The PDK used here is IHP SG13G2 with a modified .lib file: the timing, capacitance and power values were changed, while the .lef, .gds and wire RC files are unchanged. All results below are for the modified .lib, and differ from what the original PDK gives.

**src/rtl/shift_ctrl_pkg.sv**
```systemverilog
// shift_ctrl_pkg: state encoding and default chain length shared by the shift chain controller
package shift_ctrl_pkg;
  typedef enum logic [1:0] {
    ST_IDLE  = 2'd0,
    ST_SHIFT = 2'd1,
    ST_DONE  = 2'd2
  } state_t;
  localparam int DEF_WIDTH = 2;
endpackage

```
**src/rtl/shift_bit_cnt.sv**
```systemverilog
// shift_bit_cnt: bit counter for one serial transaction, flags the final bit
module shift_bit_cnt
  import shift_ctrl_pkg::*;
#(
  parameter int WIDTH = DEF_WIDTH,
  parameter int CNT_W = $clog2(WIDTH + 1)
) (
  input  logic C,
  input  logic R,
  input  logic clr,
  input  logic en,
  output logic last
);
  logic [CNT_W-1:0] cnt;
  always_ff @(posedge C or posedge R)
    if (R) cnt <= '0;
    else if (clr) cnt <= '0;
    else if (en) cnt <= cnt + 1'b1;
  assign last = cnt == CNT_W'(WIDTH - 1);
endmodule

```
**src/rtl/shift_chain_ctrl.sv**
```systemverilog
// shift_chain_ctrl: swaps a parallel word into a serial dff chain, MSB first,
// while capturing the old chain contents falling out of the tail
module shift_chain_ctrl
  import shift_ctrl_pkg::*;
#(
  parameter int WIDTH = DEF_WIDTH,
  localparam int CNT_W = $clog2(WIDTH + 1)
) (
  input  logic             C,
  input  logic             R,
  input  logic             start,
  input  logic [WIDTH-1:0] din,
  output logic             ready,
  output logic             sd,
  output logic             se,
  input  logic             sq,
  output logic [WIDTH-1:0] dout,
  output logic             done
);
  state_t state;
  logic [WIDTH-1:0] shadow, shifted;
  logic last;
  // shift form that stays legal for a single-stage chain
  assign shifted = (shadow << 1) | WIDTH'(sq);
  assign sd = se & shadow[WIDTH-1];
  shift_bit_cnt #(.WIDTH(WIDTH), .CNT_W(CNT_W)) u_cnt (
    .C    (C),
    .R    (R),
    .clr  (state == ST_IDLE),
    .en   (state == ST_SHIFT),
    .last (last)
  );
  always_ff @(posedge C or posedge R)
    if (R) begin
      state  <= ST_IDLE;
      ready  <= 1'b1;
      se     <= 1'b0;
      done   <= 1'b0;
      dout   <= '0;
      shadow <= '0;
    end else begin
      case (state)
        ST_IDLE: if (start) begin
          shadow <= din;
          state  <= ST_SHIFT;
          ready  <= 1'b0;
          se     <= 1'b1;
        end
        ST_SHIFT: begin
          shadow <= shifted;
          if (last) begin
            dout  <= shifted;
            state <= ST_DONE;
            se    <= 1'b0;
            done  <= 1'b1;
          end
        end
        ST_DONE: begin
          done  <= 1'b0;
          ready <= 1'b1;
          state <= ST_IDLE;
        end
        default: begin
          state <= ST_IDLE;
          ready <= 1'b1;
          se    <= 1'b0;
          done  <= 1'b0;
        end
      endcase
    end
endmodule
```
**config.mk**
```make
export PLATFORM = ihp-sg13g2
export DESIGN_NAME = shift_chain_ctrl
export DESIGN_NICKNAME = d
export VERILOG_FILES = /design/src/rtl/shift_ctrl_pkg.sv /design/src/rtl/shift_bit_cnt.sv /design/src/rtl/shift_chain_ctrl.sv
export SDC_FILE = /design/constraint.sdc
export NUM_CORES = 1
export LEC_CHECK = 0
export ABC_CLOCK_PERIOD_IN_PS = 1100
export BUFFER_PORTS_ARGS = -buffer_cell sg13g2_buf_2
export CORE_AREA = 18 18 81 84
export CTS_BUF_LIST = sg13g2_buf_8
export CTS_CLUSTER_SIZE = 7
export DETAILED_ROUTE_END_ITERATION = 10
export DIE_AREA = 0 0 99 102
export LIB_FILES = /design/modified/sg13g2_stdcell_typ_1p20V_25C.lib
export PLACE_DENSITY = 0.49
export SYNTH_ARGS = -nofsm -noshare
export SYNTH_HDL_FRONTEND = slang
export SYNTH_SLANG_ARGS = --single-unit
```
**constraint.sdc**
```tcl
create_clock -name C -period 1.1 [get_ports C]
set_clock_uncertainty 0.05 [all_clocks]
set_input_delay 0.22 -clock C [delete_from_list [all_inputs] [get_ports C]]
set_output_delay 0.22 -clock C [all_outputs]
set_load 0.03 [all_outputs]
```
**ihp-sg13g2_excerpts/config.mk**
```make
# Some lines of ihp-sg13g2/config.mk
# A value set with ?= is a default, which the design's own settings replace.
export DONT_USE_CELLS += \
sg13g2_lgcp_1 \
sg13g2_sighold \
sg13g2_slgcp_1 \
sg13g2_dfrbp_2
export CORE_MARGIN ?= 17.5
export PLACE_DENSITY ?= 0.65
export MIN_ROUTING_LAYER    ?= Metal2
export MAX_ROUTING_LAYER    ?= Metal5
```
**ihp-sg13g2_excerpts/tech.lef**
```lef
# Some lines of ihp-sg13g2/lef/sg13g2_tech.lef
LAYER Metal1
  TYPE ROUTING ;
  DIRECTION HORIZONTAL ;
  PITCH 0.42 ;
  WIDTH 0.16 ;
END Metal1
LAYER Metal2
  TYPE ROUTING ;
  DIRECTION VERTICAL ;
  PITCH 0.48 ;
  WIDTH 0.20 ;
END Metal2
LAYER Metal3
  TYPE ROUTING ;
  DIRECTION HORIZONTAL ;
  PITCH 0.42 ;
  WIDTH 0.20 ;
END Metal3
LAYER Metal4
  TYPE ROUTING ;
  DIRECTION VERTICAL ;
  PITCH 0.48 ;
  WIDTH 0.20 ;
END Metal4
LAYER Metal5
  TYPE ROUTING ;
  DIRECTION HORIZONTAL ;
  PITCH 0.42 ;
  WIDTH 0.20 ;
END Metal5
# Some lines of ihp-sg13g2/lef/sg13g2_stdcell.lef
SITE CoreSite
  CLASS CORE ;
  SIZE 0.48 BY 3.78 ;
END CoreSite
```
**ihp-sg13g2_excerpts/setRC.tcl**
```tcl
# Some lines of ihp-sg13g2/setRC.tcl
# Resistance in kohm and capacitance in pF, per um of wire. Final timing uses extracted values instead.
set_layer_rc -layer Metal2 -resistance 2.53519E-03 -capacitance 1.69121E-04
set_layer_rc -layer Metal3 -resistance 1.54329E-03 -capacitance 1.82832E-04
set_layer_rc -layer Metal4 -resistance 6.31424E-04 -capacitance 1.66454E-04
set_layer_rc -layer Metal5 -resistance 6.84051E-04 -capacitance 8.57431E-05
set_wire_rc -signal -resistance 2.07259E-03 -capacitance 1.73072E-04
set_wire_rc -clock -resistance 2.48603E-03 -capacitance 1.44812E-04
```
**ihp-sg13g2_excerpts/modified/cells.lib**
```liberty
/* modified .lib: these are not the original PDK's values */
/* An excerpt, not the whole library; the values are the modified ones that the flow read. It holds,
   for a selection of cell families, the type with the most total area after synthesis (run 1). It
   also covers part of the worst setup path after layout (run 1). Delay tables are given for some
   arcs of that path, cut to the rows and columns near its slews and loads. Where several tables fit
   an arc's edges, the slowest sets its delay; tables that set no delay on this path are left out.
   The other tables are samples, cut to their first index points. Other cells, attributes and tables
   are omitted. */
/* /design/modified/sg13g2_stdcell_typ_1p20V_25C.lib (modified) */
library (sg13g2_stdcell_typ_1p20V_25C) {
  delay_model : table_lookup;
  capacitive_load_unit (1,pf);
  leakage_power_unit : "1pW";
  time_unit : "1ns";
  voltage_unit : "1V";
  nom_voltage : 1.2;
  power_lut_template (POWER_7x7ds1) {
    variable_1 : input_transition_time;
    variable_2 : total_output_net_capacitance;
  }
  lu_table_template (TIMING_DELAY_7x7ds1) {
    variable_1 : input_net_transition;
    variable_2 : total_output_net_capacitance;
  }
  power_lut_template (passive_POWER_7x1ds1) {
    variable_1 : input_transition_time;
  }
  cell (sg13g2_a21oi_1) {
    area : 9.072;
    pin (Y) {
      direction : "output";
      function : "!((A1*A2)+B1)";
      max_capacitance : 0.3;
      timing () {
        related_pin : "B1";
        timing_sense : negative_unate;
        timing_type : combinational;
        when : "(A1 * !A2)";
        cell_fall (TIMING_DELAY_7x7ds1) {
          index_1 ("0.174, 0.3294, 0.6408");
          index_2 ("0.001, 0.0234, 0.039");
          values ( \
            "0.0651016, 0.181372, 0.233166", \
            "0.0825594, 0.241905, 0.308244", \
            "0.105648, 0.330653, 0.421165" \
          );
        }
      }
    }
    pin (A1) {
      direction : "input";
      capacitance : 0.00364684;
    }
    pin (A2) {
      direction : "input";
      capacitance : 0.00368988;
    }
    pin (B1) {
      direction : "input";
      capacitance : 0.00348273;
    }
  }
  cell (sg13g2_a22oi_1) {
    area : 10.8486;
    cell_leakage_power : 159.695;
    pin (Y) {
      direction : "output";
      function : "!((A1*A2)+(B1*B2))";
      max_capacitance : 0.3;
      internal_power () {
        related_pin : "B2";
        rise_power (POWER_7x7ds1) {
          index_1 ("0.0186, 0.0966");
          index_2 ("0.001, 0.0234");
          values ( \
            "0.00236625, 0.00258969", \
            "0.00212411, 0.00238293" \
          );
        }
      }
    }
    pin (A1) {
      direction : "input";
      capacitance : 0.00375537;
    }
    pin (A2) {
      direction : "input";
      capacitance : 0.00374578;
    }
    pin (B1) {
      direction : "input";
      capacitance : 0.00367582;
    }
    pin (B2) {
      direction : "input";
      capacitance : 0.00364862;
    }
  }
  cell (sg13g2_and2_2) {
    area : 10.8864;
    cell_leakage_power : 256.59;
    pin (X) {
      direction : "output";
      function : "(A*B)";
      max_capacitance : 0.6;
      timing () {
        related_pin : "A";
        timing_sense : positive_unate;
        timing_type : combinational;
        cell_rise (TIMING_DELAY_7x7ds1) {
          index_1 ("0.0186, 0.0966");
          index_2 ("0.001, 0.0468");
          values ( \
            "0.068127, 0.132723", \
            "0.0983069, 0.163601" \
          );
        }
      }
    }
    pin (A) {
      direction : "input";
      capacitance : 0.00314791;
    }
    pin (B) {
      direction : "input";
      capacitance : 0.00316599;
    }
  }
  cell (sg13g2_buf_1) {
    area : 7.2576;
    pin (X) {
      direction : "output";
      function : "A";
      max_capacitance : 0.3;
      timing () {
        related_pin : "A";
        timing_sense : positive_unate;
        timing_type : combinational;
        cell_fall (TIMING_DELAY_7x7ds1) {
          index_1 ("0.0186, 0.0966, 0.174");
          index_2 ("0.001, 0.0234, 0.039, 0.0648");
          values ( \
            "0.0458475, 0.0938652, 0.124213, 0.174146", \
            "0.0743687, 0.123658, 0.154064, 0.204037", \
            "0.0917163, 0.142214, 0.172714, 0.22282" \
          );
        }
      }
    }
    pin (A) {
      direction : "input";
      capacitance : 0.00242183;
    }
  }
  cell (sg13g2_buf_2) {
    area : 9.072;
    cell_leakage_power : 370.352;
    pin (X) {
      direction : "output";
      function : "A";
      max_capacitance : 0.6;
    }
    pin (A) {
      direction : "input";
      capacitance : 0.00280261;
    }
  }
  cell (sg13g2_dfrbpq_1) {
    area : 48.9888;
    cell_leakage_power : 883.193;
    pin (Q) {
      direction : "output";
      function : "IQ";
      max_capacitance : 0.3;
      timing () {
        related_pin : "CLK";
        timing_sense : non_unate;
        timing_type : rising_edge;
        cell_fall (TIMING_DELAY_7x7ds1) {
          index_1 ("0.0186, 0.0966");
          index_2 ("0.001, 0.0234");
          values ( \
            "0.226799, 0.307403", \
            "0.282084, 0.362874" \
          );
        }
      }
    }
    pin (CLK) {
      direction : "input";
      capacitance : 0.00271429;
      internal_power () {
        rise_power (passive_POWER_7x1ds1) {
          index_1 ("0.0186, 0.0966, 0.174");
          values ( \
            "0.00894791, 0.00863501, 0.00865639" \
          );
        }
      }
    }
    pin (D) {
      direction : "input";
      capacitance : 0.00139123;
    }
    pin (RESET_B) {
      direction : "input";
      capacitance : 0.00498493;
    }
    ff (IQ,IQN) {
      clear : "RESET_B'";
      clocked_on : "CLK";
      next_state : "D";
    }
  }
  cell (sg13g2_inv_1) {
    area : 5.4432;
    cell_leakage_power : 68.0435;
    pin (Y) {
      direction : "output";
      function : "!(A)";
      max_capacitance : 0.3;
      timing () {
        related_pin : "A";
        timing_sense : negative_unate;
        timing_type : combinational;
        cell_rise (TIMING_DELAY_7x7ds1) {
          index_1 ("0.0186, 0.0966, 0.174");
          index_2 ("0.001, 0.0234");
          values ( \
            "0.0193308, 0.0798031", \
            "0.0374434, 0.119736", \
            "0.0464917, 0.151368" \
          );
        }
      }
    }
    pin (A) {
      direction : "input";
      capacitance : 0.00367034;
    }
  }
  cell (sg13g2_mux2_1) {
    area : 18.144;
    cell_leakage_power : 507.458;
    pin (X) {
      direction : "output";
      function : "(!S*A0)+(S*A1)";
      max_capacitance : 0.3;
      timing () {
        related_pin : "A0";
        timing_sense : positive_unate;
        timing_type : combinational;
        cell_rise (TIMING_DELAY_7x7ds1) {
          index_1 ("0.0186, 0.0966, 0.174");
          index_2 ("0.001, 0.0234, 0.039");
          values ( \
            "0.074652, 0.141382, 0.183326", \
            "0.108209, 0.175254, 0.217289", \
            "0.131045, 0.198933, 0.241104" \
          );
        }
      }
      internal_power () {
        related_pin : "S";
        rise_power (POWER_7x7ds1) {
          index_1 ("0.0186, 0.0966");
          index_2 ("0.001, 0.0234");
          values ( \
            "0.0114367, 0.0119163", \
            "0.0113216, 0.0117769" \
          );
        }
      }
    }
    pin (A0) {
      direction : "input";
      capacitance : 0.00247469;
    }
    pin (A1) {
      direction : "input";
      capacitance : 0.0025673;
    }
    pin (S) {
      direction : "input";
      capacitance : 0.00449478;
    }
  }
  cell (sg13g2_nand3b_1) {
    area : 12.7008;
    cell_leakage_power : 212.548;
    pin (Y) {
      direction : "output";
      function : "!(!A_N*B*C)";
      max_capacitance : 0.3;
      timing () {
        related_pin : "A_N";
        timing_sense : positive_unate;
        timing_type : combinational;
        cell_rise (TIMING_DELAY_7x7ds1) {
          index_1 ("0.0186, 0.0966, 0.174");
          index_2 ("0.001, 0.0234");
          values ( \
            "0.0603987, 0.13145", \
            "0.0971817, 0.168929", \
            "0.120541, 0.192775" \
          );
        }
      }
    }
    pin (A_N) {
      direction : "input";
      capacitance : 0.00213366;
    }
    pin (B) {
      direction : "input";
      capacitance : 0.00285417;
    }
    pin (C) {
      direction : "input";
      capacitance : 0.00287025;
    }
  }
  cell (sg13g2_nor2_1) {
    area : 7.2576;
    cell_leakage_power : 154.238;
    pin (Y) {
      direction : "output";
      function : "!(A+B)";
      max_capacitance : 0.3;
    }
    pin (A) {
      direction : "input";
      capacitance : 0.00307109;
    }
    pin (B) {
      direction : "input";
      capacitance : 0.00294825;
    }
  }
  cell (sg13g2_nor2b_1) {
    area : 9.072;
    pin (Y) {
      direction : "output";
      function : "!(A+!B_N)";
      max_capacitance : 0.3;
      timing () {
        related_pin : "A";
        timing_sense : negative_unate;
        timing_type : combinational;
        cell_rise (TIMING_DELAY_7x7ds1) {
          index_1 ("0.0186, 0.0966");
          index_2 ("0.0234, 0.039");
          values ( \
            "0.154641, 0.237596", \
            "0.187091, 0.270152" \
          );
        }
      }
    }
    pin (A) {
      direction : "input";
      capacitance : 0.00295271;
    }
    pin (B_N) {
      direction : "input";
      capacitance : 0.00228859;
    }
  }
  cell (sg13g2_o21ai_1) {
    area : 9.072;
    cell_leakage_power : 281.141;
    pin (Y) {
      direction : "output";
      function : "!((A1+A2)*B1)";
      max_capacitance : 0.3;
      timing () {
        related_pin : "A2";
        timing_sense : negative_unate;
        timing_type : combinational;
        cell_rise (TIMING_DELAY_7x7ds1) {
          index_1 ("0.0186, 0.0966");
          index_2 ("0.001, 0.0234");
          values ( \
            "0.0736896, 0.272619", \
            "0.110751, 0.31751" \
          );
        }
      }
    }
    pin (A1) {
      direction : "input";
      capacitance : 0.00374242;
    }
    pin (A2) {
      direction : "input";
      capacitance : 0.00370807;
    }
    pin (B1) {
      direction : "input";
      capacitance : 0.00356269;
    }
  }
  cell (sg13g2_or2_1) {
    area : 9.072;
    cell_leakage_power : 219.449;
    pin (X) {
      direction : "output";
      function : "(A+B)";
      max_capacitance : 0.3;
      timing () {
        related_pin : "A";
        timing_sense : positive_unate;
        timing_type : combinational;
        cell_rise (TIMING_DELAY_7x7ds1) {
          index_1 ("0.0186, 0.0966");
          index_2 ("0.001, 0.0234, 0.039");
          values ( \
            "0.0648217, 0.140692, 0.19064", \
            "0.10756, 0.184032, 0.234041" \
          );
        }
      }
    }
    pin (A) {
      direction : "input";
      capacitance : 0.0025675;
    }
    pin (B) {
      direction : "input";
      capacitance : 0.002389;
    }
  }
}
```
(results with the modified .lib)
Cells and area after synthesis (run 1), for the excerpt's cell types

Instances and area:

| cell type       | number | area of all instances (um^2) |
|---|---|---|
| dfrbpq_1        | 11     | 538.9 |
| a22oi_1         | 4      | 43.4 |
| mux2_1          | 2      | 36.3 |
| nor2_1          | 4      | 29.0 |
| a21oi_1         | 3      | 27.2 |
| nor2b_1         | 3      | 27.2 |
| nand3b_1        | 2      | 25.4 |
| and2_2          | 1      | 10.9 |
| inv_1           | 2      | 10.9 |
| buf_2           | 1      | 9.1 |
| o21ai_1         | 1      | 9.1 |
| or2_1           | 1      | 9.1 |
| other types (5) | 9      | 94.3 |
| all cells       | 44     | 870.8 |

Cell delays on the worst setup path of the routed design (run 1)

With extracted wires. A load is pins plus wire; the timer also models wire resistance, so a delay can differ from the table's value at that load.

Path type: register -> register
Clock arrival at the launching flip-flop: 0.1085 ns

Arcs:

| cell type | pins     | transitions  | input wire delay (ns) | input transition (ns) | fanout | load capacitance (pF) | cell delay (ns) |
|---|---|---|---|---|---|---|---|
| dfrbpq_1  | CLK to Q | rise to fall | 0.0000                | 0.0231                | 2      | 0.0068                | 0.2506 |
| buf_1     | A to X   | fall to fall | 0.0000                | 0.0440                | 6      | 0.0288                | 0.1137 |
| nor2b_1   | A to Y   | fall to rise | 0.0005                | 0.0827                | 4      | 0.0240                | 0.1840 |
| a21oi_1   | B1 to Y  | rise to fall | 0.0004                | 0.1935                | 1      | 0.0041                | 0.0843 |
| o21ai_1   | A2 to Y  | fall to rise | 0.0000                | 0.0731                | 1      | 0.0016                | 0.1046 |

Arrival time: 0.8468 ns
Data required time: 0.9665 ns
Slack: 0.1198 ns

(results with the modified .lib)
==> flow_summary_export.csv, run 1 <==
group,metric,value,unit
outcome,status,"finished, final reports clean",
placement,place_ws,120,ps
worst_hold_path,hp-start,"sq",
yosys,synth_top_cell_by_area,"dfrbpq_1",
yosys,synthTopCellsByCount,"dfrbpq_1, a22oi_1, nor2_1",
yosys,synthFlopType,"dfrbpq_1",
yosys,synth_area_leaders,"dfrbpq_1, a22oi_1, mux2_1",
cells_and_area,fin_nets,69,
timing,setup_slack,120,ps
worst_setup_path,regToRegSetupSlack,120,ps
route,drt_first_pass_iters,4,
worst_hold_path,hold_depth,2,
clock_tree,cts_setup_buffers,0,
worst_setup_path,required,970,ps
timing,relSlewSlack,0.923,
timing,tightest_slew,193,ps
clock_tree,clk_latency,110,ps
grt,grt_pass1_wl,2580,um
worst_setup_path,r2r_cells,4,
route,wl_per_cell,25.0,um
grt,grt_max_degree,8,
route,ant_nets,0,
yosys,synthCells,44,
timing,setup_viol,0,
timing,period_share,0.891,
cells_and_area,syn2layout_area_growth,24.6,%
floorplan,nWellTaps,0,
worst_setup_path,worstPathMaxFanout,6,
floorplan,die_w,99,um
floorplan,die-area,10100,um^2
yosys,synth_top_area_frac,0.619,
route,drtIter0Drc,9,
job,drv_cap,0,
floorplan,die_h,102,um
grt,grt_usage,0.0245,
cells_and_area,stdcell_count,62,
yosys,yosys_register_bits,11,
grt,grt-ovfl-total,0,
cells_and_area,n_antenna_cell,0,
clock_tree,cts_tree,"built",
timing,min_period,980,ps
clock_tree,hold_buffers,0,
worst_setup_path,start_kind,"flop",
timing,totalNegativeSetupSlack,0,ps
worst_hold_path,hold_class,"in -> reg",
clock_tree,post_cts_resized,0,
floorplan,row_count,17,
power_and_ir_drop,p_total,1.71,mW
grt,first_global_vias,398,
clock_tree,numCtsBuffers,3,
power_and_ir_drop,peakVddDrop,16.3,mV
placement,place_inst,58,
route,drc_errors,0,
yosys,seq_area_frac_synth,0.619,
clock_tree,ctsHtreeMaxLevel,1,
grt,antenna_found_initial,0,
power_and_ir_drop,p_leak,269,nW
yosys,syn_area,871,um^2
floorplan,initial_core_util,0.217,
yosys,synth_warnings,1,
placement,dpl_cell_area,1010,um^2
yosys,synth_nets,50,
floorplan,ios,12,
yosys,postSynthAreaPerCell,19.8,um^2
timing,rsz0062_at_grt,"no",
worst_setup_path,crit_type,"reg -> reg",
cells_and_area,fin_area,1090,um^2
worst_setup_path,reg2reg_from,"state[0]",
placement,place_congestion,0.475,
placement,port_buffers,11,
timing,fmax,1020,MHz
floorplan,core_region_area,4010,um^2
clock_tree,cts.clk_slew.worst_paths,20,ps
route,via_per_inst,5.89,
clock_tree,clock_sinks,11,
yosys,synth_cell_type_count,17,
worst_setup_path,crit_arrival,850,ps
route,drt_wl_total,1550,um
timing,slew_violations,0,
clock_tree,ctsLongestPathBuffers,2,
power_and_ir_drop,power_density,1580,nW/um^2
route,dr_total_vias,365,
yosys,synth_most_common_cell,"dfrbpq_1",
timing,finalHoldViolCount,0,
clock_tree,root_buffer,"buf_8",
worst_setup_path,critical_path.startpoint,"state[0]",
cells_and_area,final_layout_size_suffix_gt1_frac,0.323,
placement,place_hpwl,1210,um
worst_setup_path,end_kind,"flop",
timing,drv_fanout,0,
per-layer routing:
layer | up-vias | share of wire | wire length (um) | global-route usage
Metal2 | 165 | 0.50 | 767 | 0.0559
Metal3 | 4 | 0.50 | 772 | 0.0431
Metal1 | 194 | - | - | -
Metal4 | 2 | 0.00065 | 1 | 0
Metal5 | - | 0.0045 | 7 | 0
power by group:
| group | switching [mW] | total (mW) | internal (mW) |
|---|---|---|---|
| clock | 0.102 | 0.370 | 0.268 |
| combinational | 0.293 | 0.591 | 0.298 |
| sequential | 0.0853 | 0.748 | 0.663 |
stage by stage:
stage	util	hold WS (ps)
2_1_floorplan	-	316
3_3_place_gp	0.252	342
3_5_place_dp	0.252	338
4_1_cts	0.271	266
5_1_grt	0.271	267
6_report	0.271	267
logic make-up (layout without fill, tap and decap cells):
kind of cell | Yosys count | after routing | synth area share
AO/OA/AOI/OAI | 8 | 8 | 0.0915
buffers and inverters | 3 | 21 | 0.0229
flip-flops | 11 | 11 | 0.619
multiplexers | 3 | 3 | 0.0646
AND/OR/NAND/NOR | 19 | 19 | 0.202
cell usage in the layout (no fill, tap or decap), types with 2 or more instances in the layout:
cell type / Yosys / final
dfrbpq_1: 11 / 11
nor2_1: 4 / 4
nand3b_1: 2 / 2
nor2b_2: 2 / 2
nand2_1: 3 / 3
nor2b_1: 3 / 3
nand2b_1: 2 / 2
a22oi_1: 4 / 4
a21oi_1: 3 / 3
inv_1: 2 / 3
mux2_1: 2 / 2
buf_2: 1 / 12
buf_1: 0 / 2
buf_8: 0 / 4
final timing paths:
path,endpoint
worst max-delay path,se
worst min-delay path,dout[0]
worst max register to register,se
worst min register to register,done
max in group asynchronous,shadow[1]
min in group asynchronous,state[1]
flip-flops by register name, indices dropped and copies added (netlist names):
register / cells
shadow: 2
state: 2
se: 1
ready: 1
dout: 2
u_cnt.cnt: 2
done: 1
cell type report:
cell class / instances / area, um^2
fill: 283 / 2920
sequential: 11 / 539
multi-input combinational: 30 / 312
timing repair buffer: 15 / 147
clock buffer: 3 / 70.8
inverter: 2 / 10.9
clock inverter: 1 / 5.44
critical path: stages, from the launching register on:
cell and delay [ps]:
dfrbpq_1 250, buf_1 110, nor2b_1 180, a21oi_1 80
o21ai_1 100
Power figures use the tool's default switching activity.
==> inputs of run 2 (changes only) <==
- ABC_AREA: default -> 1
- PLACE_DENSITY: 0.49 -> 0.5
(results with the modified .lib)
==> run 2 against run 1 <==
- wire length decreased by 1.6%
- utilization increased by 0.91 points
- sequential power increased by 2%
- global-route usage about the same
- worst hold slack about the same
- combinational power decreased by 1%
- final cell count increased by 24%
- sequential cell count unchanged
- non-clock buffer count decreased by 3
- clock power increased by 1%
- first-iteration DRC count increased to 4.1 times the previous value
- area after synthesis increased by 7.5%
- largest power group unchanged
==> flow_summary_export.csv, run 2 <==
group,metric,value,unit
timing,relSlewSlack,0.908,
yosys,synthTopCellsByCount,"nor2_1, dfrbpq_1, nor2b_1",
worst_setup_path,worstPathMaxFanout,5,
floorplan,die_w,99,um
grt,grt_pass1_wl,2600,um
clock_tree,numCtsBuffers,3,
timing,min_period,975,ps
cells_and_area,final_layout_size_suffix_gt1_frac,0.260,
clock_tree,root_buffer,"buf_8",
yosys,synth_warnings,1,
worst_setup_path,reg2reg_from,"state[0]",
cells_and_area,n_antenna_cell,0,
yosys,synthCells,61,
route,via_per_inst,5.08,
placement,port_buffers,11,
floorplan,initial_core_util,0.233,
floorplan,core_region_area,4010,um^2
floorplan,ios,12,
floorplan,die_h,102,um
cells_and_area,final_cell_mix,"nor2_1, buf_2, dfrbpq_1",
yosys,synth_nets,67,
yosys,synth_most_common_cell,"nor2_1",
yosys,synth_area_leaders,"dfrbpq_1, nor2_1, nor2b_1",
worst_setup_path,critical_path.startpoint,"state[0]",
route,wl_metal3,735,um
yosys,synth_top_area_frac,0.576,
yosys,synthMuxAreaShare,0,
grt,grt_usage,0.0248,
worst_hold_path,hold_class,"in -> reg",
timing,drv_fanout,0,
route,ant_nets,0,
outcome,status,"finished, final reports clean",
cells_and_area,multi_input_area,336,um^2
clock_tree,cts_setup_buffers,0,
worst_setup_path,required,990,ps
route,wirelength_metal2,755,um
yosys,synth_cell_type_count,14,
clock_tree,clk_latency,110,ps
yosys,yosys_register_bits,11,
worst_setup_path,crit_arrival,860,ps
placement,dpl_cell_area,1050,um^2
yosys,synth_comb_area_leader,"simple AND/OR/NAND/NOR gates",
route,drc_errors,0,
timing,tightest_slew,232,ps
cells_and_area,fin_area,1120,um^2
timing,totalNegativeSetupSlack,0,ps
placement,place_hpwl,1220,um
timing,rsz0062_at_grt,"no",
floorplan,die-area,10100,um^2
power_and_ir_drop,p_total,1.72,mW
timing,period_share,0.886,
clock_tree,post_cts_resized,0,
power_and_ir_drop,peakVddDrop,5.56,mV
timing,slew_violations,0,
floorplan,row_count,17,
cells_and_area,fin_nets,84,
clock_tree,hold_buffers,0,
clock_tree,ctsHtreeMaxLevel,1,
timing,setup_viol,0,
route,dr_total_vias,391,
cells_and_area,seqCellArea,539,um^2
yosys,seq_area_frac_synth,0.576,
route,drt_first_pass_iters,4,
placement,place_inst,73,
placement,place_congestion,0.463,
yosys,synthFlopType,"dfrbpq_1",
route,wl_metal4,32,um
power_and_ir_drop,power_density,1540,nW/um^2
cells_and_area,stdcell_count,77,
route,drt_wl_total,1520,um
cells_and_area,nFillCells,296,
clock_tree,cts_tree,"built",
worst_hold_path,hp-start,"sq",
timing,finalHoldViolCount,0,
grt,grt-ovfl-total,0,
power_and_ir_drop,p_leak,262,nW
cells_and_area,syn2layout_area_growth,19.8,%
worst_setup_path,end_kind,"flop",
yosys,postSynthAreaPerCell,15.3,um^2
yosys,synth-xor-area-share,0,
clock_tree,ctsLongestPathBuffers,2,
route,wl_per_cell,19.8,um
cells_and_area,layout_commonest_cell,"nor2_1",
timing,fmax,1030,MHz
timing,hold_slack,267,ps
yosys,synth_compound_gate_area_share,0.0194,
clock_tree,clock_sinks,11,
grt,first_global_vias,437,
clock_tree,cts.clk_slew.worst_paths,20,ps
floorplan,nWellTaps,0,
yosys,syn_area,936,um^2
job,drv_cap,0,
yosys,yosys.area_share.simple,0.339,
yosys,synth_top_cell_by_area,"dfrbpq_1",
grt,grt_max_degree,9,
worst_setup_path,crit_type,"reg -> reg",
route,drtIter0Drc,37,
grt,antenna_found_initial,0,
worst_setup_path,start_kind,"flop",
run 2: cell count changes in the layout (fill, tap and decap cells not counted), moves of 3 or more:
cell     previous run  this run
a22oi_1             4         0
inv_1               3         9
nor2_1              4        17
a21oi_1             3         0
nor2b_1             3        10
run 2: layout make-up:
class	instances	area share
sequential	11	0.481
multi-input combinational	40	0.299
timing repair buffer	12	0.0971
clock buffer	3	0.0631
inverter	10	0.0550
clock inverter	1	0.00485
run 2: cells by family (layout without fill, tap and decap cells):
kind of cell           after synthesis  count (layout)
DFF                                 11              11
buffers and inverters               10              26
and+or+nand+nor                     38              38
AOI/OAI and AO/OA                    2               2
run 2: path summary, 6_finish.rpt:
check | to | cells after the start | slack [ps]
setup / recovery | dout[0] | 6 | 130
hold / removal | dout[0] | 3 | 270
setup reg to reg | dout[0] | 6 | 130
hold reg to reg | dout[0] | 2 | 340
max in group asynchronous | u_cnt.cnt[0] | 3 | 440
min in group asynchronous | done | 2 | 390
run 2: critical path, stage by stage, from the launching register on:
cell and delay, ps:
dfrbpq_1 350, inv_4 60, nor2_2 90, nand2_2 130, inv_2 50, nor2_1 30, nor2_1 40
run 2: through the flow:
stage | util | worst slack (ps)
2_1_floorplan | - | 221
3_3_place_gp | 0.261 | 120
3_5_place_dp | 0.261 | 111
4_1_cts | 0.280 | 97.7
5_1_grt | 0.280 | 34.8
6_report | 0.280 | 125
run 2: where the power goes:
group | internal, mW | switching (mW) | total (mW)
Sequential | 0.660 | 0.103 | 0.762
Clock | 0.268 | 0.107 | 0.375
Combinational | 0.267 | 0.317 | 0.584
run 2: layer usage:
metal   global-route usage  vias to the layer above  part of all wire
Metal1                   -                      224                 -
Metal2              0.0564                      163              0.50
Metal3              0.0438                        4              0.48
Metal4                   0                        0             0.021
Metal5                   0                        -                 0
==> inputs of run 3 (changes only) <==
- RECOVER_POWER: default -> 50
(results with the modified .lib)
==> run 3 against run 2 <==
- global-route usage did not move
- sequential cell count did not move
- largest power group unchanged
- die area did not move
- wire length fell by 0.46%
- total power fell by 0.88%
- setup slack improved by 1.8 ps
- worst hold slack barely moved
==> flow_summary_export.csv, run 3 (synthesis results as in run 2) <==
group,metric,value,unit
worst_setup_path,regToRegSetupSlack,130,ps
clock_tree,clock_sinks,11,
cells_and_area,fin_nets,84,
grt,grt_max_degree,9,
floorplan,die_h,102,um
route,wl_per_cell,19.7,um
clock_tree,cts_tree,"built",
grt,first_global_vias,437,
clock_tree,numCtsBuffers,3,
grt,grt_pass1_wl,2600,um
cells_and_area,syn2layout_area_growth,19.0,%
grt,grt_usage,0.0248,
timing,min_period,973,ps
grt,antenna_found_initial,0,
clock_tree,ctsLongestPathBuffers,2,
placement,port_buffers,11,
worst_setup_path,end_kind,"flop",
cells_and_area,nFillCells,297,
cells_and_area,multi_input_area,336,um^2
clock_tree,post_cts_resized,0,
clock_tree,hold_buffers,0,
floorplan,ios,12,
timing,fmax,1030,MHz
route,drtIter0Drc,37,
cells_and_area,final_layout_size_suffix_gt1_frac,0.208,
worst_setup_path,crit_arrival,860,ps
clock_tree,cts.clk_slew.worst_paths,20,ps
route,ant_nets,0,
clock_tree,clk_latency,110,ps
cells_and_area,seqCellArea,539,um^2
floorplan,nWellTaps,0,
floorplan,die-area,10100,um^2
timing,drv_fanout,0,
grt,grt-ovfl-total,0,
floorplan,die_w,99,um
floorplan,row_count,17,
floorplan,initial_core_util,0.233,
timing,slew_violations,0,
cells_and_area,layout_commonest_cell,"nor2_1",
route,via_per_inst,5.06,
worst_setup_path,worstPathMaxFanout,5,
timing,finalHoldViolCount,0,
cells_and_area,final_cell_mix,"nor2_1, dfrbpq_1, nor2b_1",
route,dr_total_vias,390,
timing,rsz0062_at_grt,"no",
clock_tree,root_buffer,"buf_8",
power_and_ir_drop,peakVddDrop,5.57,mV
power_and_ir_drop,p_total,1.71,mW
timing,relSlewSlack,0.908,
route,drc_errors,0,
floorplan,core_region_area,4010,um^2
power_and_ir_drop,p_leak,262,nW
worst_hold_path,hold_class,"in -> reg",
power_and_ir_drop,power_density,1530,nW/um^2
route,drt_wl_total,1520,um
route,drt_first_pass_iters,4,
timing,setup_viol,0,
clock_tree,cts_setup_buffers,0,
worst_setup_path,start_kind,"flop",
placement,place_congestion,0.463,
worst_setup_path,required,990,ps
clock_tree,ctsHtreeMaxLevel,1,
timing,tightest_slew,232,ps
job,drv_cap,0,
placement,place_hpwl,1220,um
outcome,status,"finished, final reports clean",
cells_and_area,n_antenna_cell,0,
timing,totalNegativeSetupSlack,0,ps
worst_setup_path,crit_type,"reg -> reg",
timing,period_share,0.885,
-- run 3: final cells by class --
| cell class | instances | share of cell area |
|---|---|---|
| Sequential cell | 11 | 0.484 |
| Timing Repair Buffer | 12 | 0.0912 |
| Clock buffer | 3 | 0.0635 |
| Multi-Input combinational cell | 40 | 0.301 |
| Clock inverter | 1 | 0.00489 |
| Inverter | 10 | 0.0554 |
-- run 3: path summary, 6_finish.rpt --
check,start,to,cells past startpoint
min in group asynchronous,R,done,2
min reg2reg,dout[0],dout[0],2
max,state[0],dout[0],6
max in group asynchronous,R,u_cnt.cnt[0],3
max reg2reg,state[0],dout[0],6
min,sq,dout[0],3
-- run 3: critical path, stage by stage, from the launching register on --
cell and delay [ps]:
dfrbpq_1 350, inv_4 60, nor2_2 90, nand2_2 130, inv_2 50, nor2_1 30
nor2_1 40
-- run 3: metal layers --
layer   global-route usage  routed length [um]
Metal2              0.0564                 749
Metal3              0.0438                 733
Metal4                   0                  32
Metal5                   0                   0
-- run 3: through the flow --
stage	utilization	instance area, um^2	setup slack (ps)	hold slack (ps)	std cells
floorplan	-	936	221	299	61
global placement	0.261	1050	120	334	73
detailed placement	0.261	1050	111	336	73
CTS	0.280	1120	97.7	265	77
global route	0.278	1110	34.9	276	77
finish	0.278	1110	127	266	77
-- run 3: power breakdown --
group / internal, mW / total (mW) / switching [mW]
Combinational: 0.253 / 0.569 / 0.316
Sequential: 0.660 / 0.762 / 0.103
Clock: 0.268 / 0.375 / 0.107
Total: 1.18 / 1.71 / 0.525
